**src/rtl/fan_speed_ctrl.sv**
```systemverilog
// Fan duty sequencer: derives a target duty from temperature or a manual request,
// then drives the PWM duty through OFF -> full-duty KICK -> rate-limited RUN.
module fan_speed_ctrl #(
    parameter logic [7:0] T_LOW        = 8'd25,
    parameter logic [7:0] T_HIGH       = 8'd40,
    parameter logic [7:0] HYST         = 8'd2,
    parameter logic [7:0] SPD_MIN      = 8'd64,
    parameter logic [7:0] SPD_MAX      = 8'd255,
    parameter logic [7:0] STEP_PER_DEG = 8'd8,
    parameter int         RAMP_DIV     = 256,
    parameter logic [7:0] RAMP_STEP    = 8'd1,
    parameter int         KICK_CYC     = 50000
) (
    input  logic       arst,
    input  logic       clk,
    input  logic [7:0] temp,
    input  logic       temp_valid,
    input  logic       manual_en,
    input  logic [7:0] manual_speed,
    output logic [7:0] speed,
    output logic       fan_on,
    output logic       kicking,
    output logic       at_target
);

    localparam int PW = (RAMP_DIV > 1) ? $clog2(RAMP_DIV) : 1;
    localparam int KW = (KICK_CYC > 1) ? $clog2(KICK_CYC) : 1;
    localparam logic [PW-1:0] PRE_MAX   = PW'(RAMP_DIV - 1);
    localparam logic [KW-1:0] KICK_LOAD = KW'(KICK_CYC - 1);
    localparam logic [7:0]    T_OFF     = (T_LOW > HYST) ? T_LOW - HYST : 8'd0;

    typedef enum logic [1:0] {ST_OFF, ST_KICK, ST_RUN} state_t;

    state_t        state_q, state_d;
    logic [7:0]    temp_q;
    logic [7:0]    target_q, target_d;
    logic [7:0]    speed_q, speed_d;
    logic [PW-1:0] presc_q, presc_d;
    logic [KW-1:0] kick_cnt_q, kick_cnt_d;
    logic          fan_on_q, fan_on_d;
    logic          kicking_q, kicking_d;

    logic [17:0]   over_deg;
    logic [17:0]   duty_calc;
    logic [7:0]    auto_duty;
    logic [7:0]    man_duty;
    logic          auto_on;
    logic          tick;
    logic [7:0]    ramp_next;

    // NOTE: defaults are assigned first so no path through the block leaves a variable unassigned (no latch).
    always_comb begin
        over_deg  = '0;
        if (temp_q >= T_LOW) begin
            over_deg = {10'd0, temp_q - T_LOW};
        end
        duty_calc = {10'd0, SPD_MIN} + over_deg * {10'd0, STEP_PER_DEG};
        if (temp_q >= T_HIGH || duty_calc > {10'd0, SPD_MAX}) begin
            auto_duty = SPD_MAX;
        end else begin
            auto_duty = duty_calc[7:0];
        end

        // Hysteresis: turn-on at T_LOW, turn-off only below the saturated T_LOW-HYST.
        if (target_q == 8'd0) begin
            auto_on = (temp_q >= T_LOW);
        end else begin
            auto_on = (temp_q >= T_OFF);
        end

        man_duty = (manual_speed < SPD_MIN) ? SPD_MIN : manual_speed;
        if (man_duty > SPD_MAX) begin
            man_duty = SPD_MAX;
        end

        target_d = 8'd0;
        if (manual_en) begin
            if (manual_speed != 8'd0) begin
                target_d = man_duty;
            end
        end else if (auto_on) begin
            target_d = auto_duty;
        end
    end

    assign tick = (state_q == ST_RUN) && (presc_q == PRE_MAX);

    // Next-state logic: FSM transitions, kick countdown and ramp prescaler.
    always_comb begin
        state_d    = state_q;
        kick_cnt_d = kick_cnt_q;
        presc_d    = '0;
        case (state_q)
            ST_OFF: begin
                if (target_q != 8'd0) begin
                    state_d    = ST_KICK;
                    kick_cnt_d = KICK_LOAD;
                end
            end
            ST_KICK: begin
                if (target_q == 8'd0 || kick_cnt_q == '0) begin
                    state_d = ST_RUN;
                end else begin
                    kick_cnt_d = kick_cnt_q - KW'(1);
                end
            end
            ST_RUN: begin
                if (target_q == 8'd0 && speed_q == 8'd0) begin
                    state_d = ST_OFF;
                end
            end
            default: state_d = ST_OFF;
        endcase
        if (state_q == ST_RUN && state_d == ST_RUN) begin
            presc_d = tick ? '0 : presc_q + PW'(1);
        end
    end

    // Ramp step toward target; clamps to target so it never overshoots or wraps.
    always_comb begin
        ramp_next = speed_q;
        if (speed_q < target_q) begin
            ramp_next = (target_q - speed_q < RAMP_STEP) ? target_q : speed_q + RAMP_STEP;
        end else if (speed_q > target_q) begin
            ramp_next = (speed_q - target_q < RAMP_STEP) ? target_q : speed_q - RAMP_STEP;
        end
    end

    // Registered outputs derive from the next state so they line up with speed.
    always_comb begin
        speed_d   = speed_q;
        fan_on_d  = (state_d != ST_OFF);
        kicking_d = (state_d == ST_KICK);
        case (state_d)
            ST_OFF:  speed_d = 8'd0;
            ST_KICK: speed_d = SPD_MAX;
            default: speed_d = tick ? ramp_next : speed_q;
        endcase
    end

    // NOTE: sequential state uses non-blocking assignments so every register samples pre-edge values.
    always_ff @(posedge clk or negedge arst) begin
        if (!arst) begin
            state_q    <= ST_OFF;
            temp_q     <= 8'd0;
            target_q   <= 8'd0;
            speed_q    <= 8'd0;
            presc_q    <= '0;
            kick_cnt_q <= '0;
            fan_on_q   <= 1'b0;
            kicking_q  <= 1'b0;
        end else begin
            state_q    <= state_d;
            if (temp_valid) begin
                temp_q <= temp;
            end
            target_q   <= target_d;
            speed_q    <= speed_d;
            presc_q    <= presc_d;
            kick_cnt_q <= kick_cnt_d;
            fan_on_q   <= fan_on_d;
            kicking_q  <= kicking_d;
        end
    end

    assign speed     = speed_q;
    assign fan_on    = fan_on_q;
    assign kicking   = kicking_q;
    assign at_target = (speed_q == target_q) && (state_q == ST_RUN);

endmodule

```
**config.mk**
```make
export PLATFORM = asap7
export DESIGN_NAME = fan_speed_ctrl
export DESIGN_NICKNAME = d
export VERILOG_FILES = /design/src/rtl/fan_speed_ctrl.sv
export SDC_FILE = /design/constraint.sdc
export NUM_CORES = 1
export LEC_CHECK = 0
export ABC_AREA = 0
export BUFFER_PORTS_ARGS = -buffer_cell BUFx4_ASAP7_75t_R
export CORE_MARGIN = 1
export CORE_UTILIZATION = 25
export CORNER = TC
export DETAILED_ROUTE_END_ITERATION = 8
export GPL_ROUTABILITY_DRIVEN = 0
export MAX_ROUTING_LAYER = M5
export PLACE_DENSITY = 0.46
export SLEW_MARGIN = 20
export SYNTH_ARGS = -nofsm -noshare
export SYNTH_HDL_FRONTEND = slang
export SYNTH_SLANG_ARGS = --single-unit
```
**constraint.sdc**
```tcl
# times in ps, capacitances in fF
create_clock -name clk -period 690 [get_ports clk]
set_input_delay 34.5 -clock clk [delete_from_list [all_inputs] [get_ports clk]]
set_output_delay 34.5 -clock clk [all_outputs]
set_load 0.5 [all_outputs]
```
After elaboration in Yosys (flattened, before gate mapping). Cells that the tools add are included.

Bits in registers: 52. Input bits: 20. Output and inout bits: 11. Word-level logic and storage cells: 74.

Add/sub/neg operators: 8. Magnitude comparators: 9. Eq/ne operators: 8. Mux-type cells: 22. Reductions and logical operators: 19.

Operators with widths (number): two-way mux 8 bit (13); two-way mux 16 bit (2); one-hot mux 16 bit (2 select lines) (1); adder 7 x 18 -> 18 bit, first input constant (1); greater-than comparator 18 x 8 -> 1 bit, second input constant (1); adder 8 x 1 -> 8 bit, second input constant (2); greater-or-equal comparator 8 x 5 -> 1 bit, second input constant (2); logical NOT 16 bit (1); logical NOT 8 bit (2); less-than comparator 8 x 1 -> 1 bit, second input constant (2); one-hot mux 8 bit (2 select lines) (1); nonzero test 8 bit (2); subtractor 16 x 1 -> 16 bit, second input constant (1); subtractor 8 bit (2); equality test 8 bit (1); equality test 8 bit, second input constant (1); greater-or-equal comparator 8 x 6 -> 1 bit, second input constant (1); greater-than comparator 8 bit (1); less-than comparator 8 x 7 -> 1 bit, second input constant (1); less-than comparator 8 bit (1); subtractor 8 x 1 -> 8 bit, second input constant (1); subtractor 8 x 5 -> 8 bit, second input constant (1); two-way mux 2 bit (3); one-hot mux 2 bit (3 select lines) (1); other kinds (12) (21).

Longest topological paths before layout. Gate-level depths: netlist of run 1.

Depth in word-level cells: 8. Depth in mapped cells: 11. Mapped depth without buffers: 7.

Worst setup path after synthesis of run 1. Ideal clock, no wire load.

Path kind: reg-to-reg. Start: register kick_cnt_q[0]. End: register kick_cnt_q[7]. Library setup time: 20.5 ps. Arrival time: 311.3 ps. Data required time: 669.5 ps. Path slack: 358.2 ps. Stages on the path, launching flop included: 12. Buffers on the path: 4. Period minus slack after synthesis: 331.8 ps. Cells stage by stage: DFFASRHQNx1 BUFx6f AND5x2 AND4x1 BUFx6f NAND2x1 OA21x2 BUFx6f BUFx12f AND4x1 XOR2x2 NOR2x2.

Longest elaborated chain between the ends: 4.

Ends and longest elaborated chain: start: declaration (RTL line 39) `logic [KW-1:0] kick_cnt_q, kick_cnt_d;`; start signal: assignment (RTL line 160) `kick_cnt_q <= kick_cnt_d;`; branches (longest 4 deep; another with subtractor 16 x 1 -> 16 bit).

Several ways; the timed one is not identified. The select of a mux whose other input is x is not followed. A chain may end at the register's enable or synchronous reset.

Worst setup path after layout of run 1.
Start: register speed_q[4] (netlist: speed[4]). End: output at_target.

Longest elaborated chain between the ends: 2.

Ends and longest elaborated chain: start: declaration (RTL line 37) `logic [7:0] speed_q, speed_d;`; start signal: assignment (RTL line 158) `speed_q <= speed_d;`; equality test 8 bit (RTL line 169) `assign at_target = (speed_q == target_q) && (state_q == ST_RUN);`; logical AND 1 bit (RTL line 169); end: declaration (RTL line 23) `output logic at_target`.

No other way between the ends.

==> results.toml, run 1 <==
[clock_tree]
cts_resized = 0
cts_htree_levels = 2
clkTransAtPathRegs_ps = 29
root_buffer = "BUFx4"
cts-hold-fix-buffers = 15
clock_path_buffers = 2
cts_sinks = 51
cts_setup_buffers = 0
numCtsBuffers = 5
clock_latency_ps = 60
cts_tree = "built"

[synthesis]
synth_common_cells = "DFFASRHQNx1 (51), AO21x1 (23), XNOR2x2 (19), INVx1 (18), NOR2x1 (18)"
ys_warn_count = 1
yosysSeqAreaShare_pct = 40.79
ys_ff_latch = 51
synth_compound_area_share_pct = 16.33
synth_top_cell_by_area = "DFFASRHQNx1"
async_flop_share_pct = 100.0
synth-xor-area-share_pct = 11.72
syn-cell-area_um2 = 47.40
synth_area_leaders = "DFFASRHQNx1 (41%), XNOR2x2 (6.4%), AO21x1 (4.2%)"
yosys_most_used_dff = "DFFASRHQNx1"
yosys.area_share.simple_pct = 24.58
synth.distinct_cells = 41
synthAdderAreaFrac_pct = 0
postSynthAreaPerCell_um2 = 0.1524
syn_inst = 311
synth_comb_area_leader = "simple AND/OR/NAND/NOR gates"
synth_most_common_cell = "DFFASRHQNx1"
synth_top_cell_area_share_pct = 40.79

[critical_path]
worst_r2r_endpoint = "kick_cnt_q[14]"
r2r_slack_ps = 317
required_ps = 656
r2r_cells = 7
critPathLaunchType = "register"
crit_fanout = 9
path_class = "register to primary output"
rr_startpoint = "kick_cnt_q[0]"
end_kind = "primary output"
cp_data_arrival_time_ps = 345

[grt]
grtUsageTotal_pct = 6.071
grt_pass1_vias = 2930
grt_max_degree = 52
grt_pass1_wl_um = 1485
grt-ovfl-total = 0

[drt]
drc_errors = 0
drtIter0Drc = 43
vias = 3062
dr.pass1.iters = 3
vias_per_cell = 6.124
ant_nets = 0
wl_um = 909
wl_per_cell_um = 1.818

[final_layout]
drive_above_1_share_pct = 36.25
post_layout_nonfiller_instances = 500
seq_area_um2 = 19.33
fin_util_pct = 30.26
multiInputGateArea_um2 = 24.95
antenna_cells = 0
final_nets = 419
area_growth_syn_to_layout_pct = 18.21
nFillCells = 849

[min_path]
hold-path-endpoint = "target_q[4]"
hp-start = "manual_speed[4]"
min_path_type = "input pin to register"
hold_depth = 2

[power_and_ir_drop]
intPower_mw = 0.1496
irDropWorstVdd_mv = 0.8566
p_sw_share_pct = 31.98
p_leak_nw = 42.77
power_density_mw_per_mm2 = 3926
power.total_mw = 0.2200
clockPowerShare_pct = 27.5
seqPwrFrac_pct = 47.5
p_comb_share_pct = 25.0
p_switching_mw = 0.07034

[floorplan]
dieArea_um2 = 248.7
die_w_um = 15.77
core_um2 = 185.2
die_y_um = 15.77
start_util_pct = 25.60
boundaryPins = 31
placementRows = 50

[timing]
rsz0062_at_grt = "false"
hold_viol_final = 0
fin_crit_ps = 379.8
fin_ws_ps = 310.2
timing.final.crit_share_pct = 55.04
slew_violations = 0
max_freq_mhz = 2633
worst_pin_slew_ps = 127.8
skew_ps = 3.886
setup_violations = 0
setup_tns_ps = 0
relSlewSlack_pct = 60.05

[job]
maxCapViolations = 0

[placement]
place_ws_ps = 323.2
dp_cells = 475
hpwl_um = 671
portBuffers = 30

[run_status]
run_status = "finished, final reports clean"
## flip-flops by register name (all words and copies together), names as in the netlist
register / count
presc_q: 8
temp_q: 8
kicking: 1
state_q: 1
kick_cnt_q: 16
fan_on: 1
target_q: 8
speed: 8
## critical path: stages, from the launching register on
cell         delay, ps
DFFASRHQNx1         97
XNOR2x2             40
AND4x1              34
AND5x1              55
AND3x1              32
BUFx4               25
## area by class of cell
cell class | count | area share, %
multi-input combinational | 219 | 44.52
sequential | 51 | 34.50
timing repair buffer | 47 | 7.676
tap | 100 | 5.204
tie | 51 | 3.981
inverter | 24 | 2.108
clock buffer | 8 | 2.004
## per-layer routing
layer / track usage, % / routed length [um] / vias up
M7: - / 0 / -
M3: 8.778 / 438 / 82
M2: 11.26 / 402 / 1756
M1: - / - / 1204
M4: 0.9699 / 37 / 20
M6: - / 0 / 0
M5: 1.867 / 30 / 0
## layout by cell type, fill, tap and decap left out, types with 2 or more instances in the layout
| cell type | n |
|---|---|
| AND2x2 | 10 |
| AND2x4 | 2 |
| AND3x1 | 15 |
| AND4x1 | 8 |
| AND5x1 | 9 |
| AND5x2 | 2 |
| AO21x1 | 23 |
| AO221x1 | 3 |
| AOI211x1 | 4 |
| AOI21x1 | 5 |
| BUFx10 | 3 |
| BUFx2 | 17 |
| BUFx4 | 35 |
| DFFASRHQNx1 | 51 |
| INVx1 | 18 |
| INVx2 | 4 |
| NAND2x1 | 10 |
| NAND3x1 | 2 |
| NOR2x1 | 18 |
| NOR2x2 | 3 |
| OA211x2 | 11 |
| OA21x2 | 13 |
| OA22x2 | 2 |
| OAI21x1 | 5 |
| OR2x2 | 11 |
| OR3x1 | 13 |
| OR4x1 | 10 |
| TIEHIx1 | 51 |
| XNOR2x1 | 7 |
| XNOR2x2 | 19 |
| XOR2x2 | 8 |
## power by group through the flow
stage / clock (mW) / sequential [mW] / combinational [mW]
detailed placement: 0 / 0.107 / 0.0534
finish: 0.0605 / 0.104 / 0.0550
global placement: 0 / 0.107 / 0.0529
global route: 0.0649 / 0.106 / 0.0578
floorplan: 0 / 0.101 / 0.0529
CTS: 0.0622 / 0.104 / 0.0549
## stage by stage
step                      area (um2)  hold WS (ps)
after CTS                      55.89        0.3454
after floorplan                49.59         13.34
final                          56.03         5.454
after global routing           56.03         1.427
after detailed placement       53.67         63.64
after global placement         53.67         63.14
## logic make-up after synthesis
group / count (synthesis)
simple gates: 116
flops: 51
compound gates: 69
buf+inv: 40
other cells: 1
xor+xnor: 34
## how the worst max path moves through the flow
stage	start	to	slack, ps	depth (start not counted)
floorplan	kick_cnt_q[0]	kick_cnt_q[7]	358	11
detailed placement	kick_cnt_q[0]	kick_cnt_q[4]	323	7
finish	speed[4]	at_target	310	5
CTS	speed[4]	at_target	307	5
global route	speed[4]	at_target	295	5
global placement	kick_cnt_q[0]	kick_cnt_q[14]	329	7
(Power assumes the default switching activity.)
==> run 2, diff against run 1 <==
==> constraint.sdc (replaced) <==
# times in ps, capacitances in fF
create_clock -name clk -period 360 [get_ports clk]
set_input_delay 18 -clock clk [delete_from_list [all_inputs] [get_ports clk]]
set_output_delay 18 -clock clk [all_outputs]
set_load 0.5 [all_outputs]
==> run 2 against run 1 <==
Clock skew barely moved. Sequential share of layout area decreased by 2.5 points. Clock-buffer cell count is 1 lower. Critical path depth increased by 2. Register-to-register slack got worse by 290 ps. Largest cell class unchanged. Via count up 7.7%. Clock power is 83% higher. Wire length up 4.6%. Critical endpoint is now kick_cnt_q[4]. Global-route usage increased by 0.22 points. Final cell count grew 11%. Worst hold slack got worse by 0.47 ps. Sequential cell count did not move.
==> results.toml, run 2 (synthesis results as in run 1) <==
[power_and_ir_drop]
clockPowerShare_pct = 25.5
p_sw_share_pct = 32.66
intPower_mw = 0.2918
p_switching_mw = 0.1415
seqPwrFrac_pct = 43.8
p_comb_share_pct = 30.6
irDropWorstVdd_mv = 1.987
power_density_mw_per_mm2 = 7170
p_leak_nw = 49.32

[critical_path]
cp_slowest_cell = "DFFASRHQNx1"
crit_family = "simple AND/OR/NAND/NOR gates"
crit_fanout = 17
end_kind = "register"
r2r_cells = 7
rr_startpoint = "target_q[6]"
path_class = "register to register"
crit_chain = "AND4x1 > AND5x1 > NOR2x1 > OA21x2 > AND5x1 > XOR2x2 > NOR2x1"
cp_data_arrival_time_ps = 382
critPathLaunchType = "register"
slowest_delay_ps = 75
crit_buf_inv = 0
worst_r2r_endpoint = "kick_cnt_q[4]"
r2r_slack_ps = 22
required_ps = 404

[clock_tree]
root_buffer = "BUFx4"
clock_path_buffers = 2
cts_tree = "built"
cts_htree_levels = 2
clock_latency_ps = 61
clkTransAtPathRegs_ps = 31
cts_sinks = 51
cts_resized = 0
numCtsBuffers = 5

[job]
maxCapViolations = 0

[timing]
skew_ps = 3.885
timing.final.crit_share_pct = 93.92
setup_tns_ps = 0
relSlewSlack_pct = 72.17
hold_viol_final = 0
setup_violations = 0
max_freq_mhz = 2958
fin_ws_ps = 21.89
rsz0062_at_grt = "false"
slew_violations = 0
worst_pin_slew_ps = 89.06
fin_crit_ps = 338.1

[min_path]
hold_depth = 3
hp-start = "temp_valid"
min_path_type = "input pin to register"
hold-path-endpoint = "temp_q[1]"

[final_layout]
final_cell_mix = "DFFASRHQNx1 (51), TIEHIx1 (51), BUFx2 (47)"
area_growth_syn_to_layout_pct = 27.50
fin_util_pct = 32.64
largest_reg_flops = 16
top_register = "kick_cnt_q"
post-route-cell-area_um2 = 60.43
antenna_cells = 0
drive_above_1_share_pct = 43.71
final_nets = 472
nFillCells = 894

[grt]
grt_pass1_wl_um = 1534
grt-ovfl-total = 0
grtUsageTotal_pct = 6.287
grt_pass1_vias = 3132
grt_max_degree = 52

[floorplan]
die_w_um = 15.77
core_um2 = 185.2
die_y_um = 15.77
placementRows = 50
dieArea_um2 = 248.7
boundaryPins = 31
start_util_pct = 25.60

[drt]
drc_errors = 0
vias_per_cell = 5.966
ant_nets = 0
wl_um = 951
dr.pass1.iters = 2
drtIter0Drc = 72
wl_m4_um = 44
vias = 3299
m3_length_um = 454
wl_per_cell_um = 1.720
wl_m2_um = 421

[placement]
portBuffers = 30
hpwl_um = 693.8
place_area_um2 = 55.24
place_ws_ps = 16.42

[run_status]
run_status = "finished, final reports clean"
run 2: cell count changes in the layout (fill, tap and decap cells not counted):
cell     before  now
BUFx12f       0    1
BUFx2        17   47
BUFx3         0   21
INVx6         0    1
run 2: repair_timing:
item	4_1_cts	5_1_grt
hold endpoints to repair	67	5
setup buffers	0	3
setup endpoints to repair	0	2
hold buffers	46	1
run 2: worst max-delay path by stage:
stage,startpoint,end,cells after the start
6_report,target_q[6],kick_cnt_q[4],7
5_1_grt,target_q[6],kick_cnt_q[4],7
4_1_cts,target_q[6],kick_cnt_q[4],7
3_5_place_dp,target_q[6],kick_cnt_q[4],7
3_3_place_gp,target_q[6],kick_cnt_q[4],7
2_1_floorplan,kick_cnt_q[0],kick_cnt_q[7],11
run 2: worst min-delay path: stages:
cell and delay, ps:
BUFx4 29, INVx1 14, OA21x2 24
run 2: layout make-up:
class / instances / area, um2 / area share [%]
clock inverters: 1 / 0.1166 / 0.1930
tie cells: 51 / 2.231 / 3.691
flip-flops and latches: 51 / 19.33 / 31.99
repair buffers: 100 / 8.792 / 14.55
inverters: 24 / 1.181 / 1.954
well taps: 100 / 2.916 / 4.825
clock buffers: 7 / 0.9185 / 1.520
multi-input cells: 219 / 24.95 / 41.28
run 2: metal layers:
layer  GRT usage (%)  share of wire (%)  vias up
M2             11.06                 44     1880
M3             9.624                 48       89
M1                 -                  -     1311
M7                 -                  0        -
M4             1.272                4.6       19
M5             1.619                3.2        0
M6                 -                  0        0
run 2: metrics by stage:
| stage | hold slack [ps] | std cells | power, mW |
|---|---|---|---|
| after floorplan | -3.163 | 361 | 0.2951 |
| after global routing | 3.326 | 553 | 0.4512 |
| final | 4.980 | 553 | 0.4333 |
| after CTS | 3.205 | 547 | 0.4359 |
| after global placement | 47.68 | 493 | 0.3156 |
| after detailed placement | 47.83 | 493 | 0.3156 |
run 2: power groups by stage:
stage	registers [mW]	clock network [mW]	logic, mW
floorplan	0.194	0	0.101
global placement	0.194	0	0.121
detailed placement	0.194	0	0.121
CTS	0.190	0.114	0.132
global route	0.192	0.119	0.140
finish	0.190	0.111	0.133
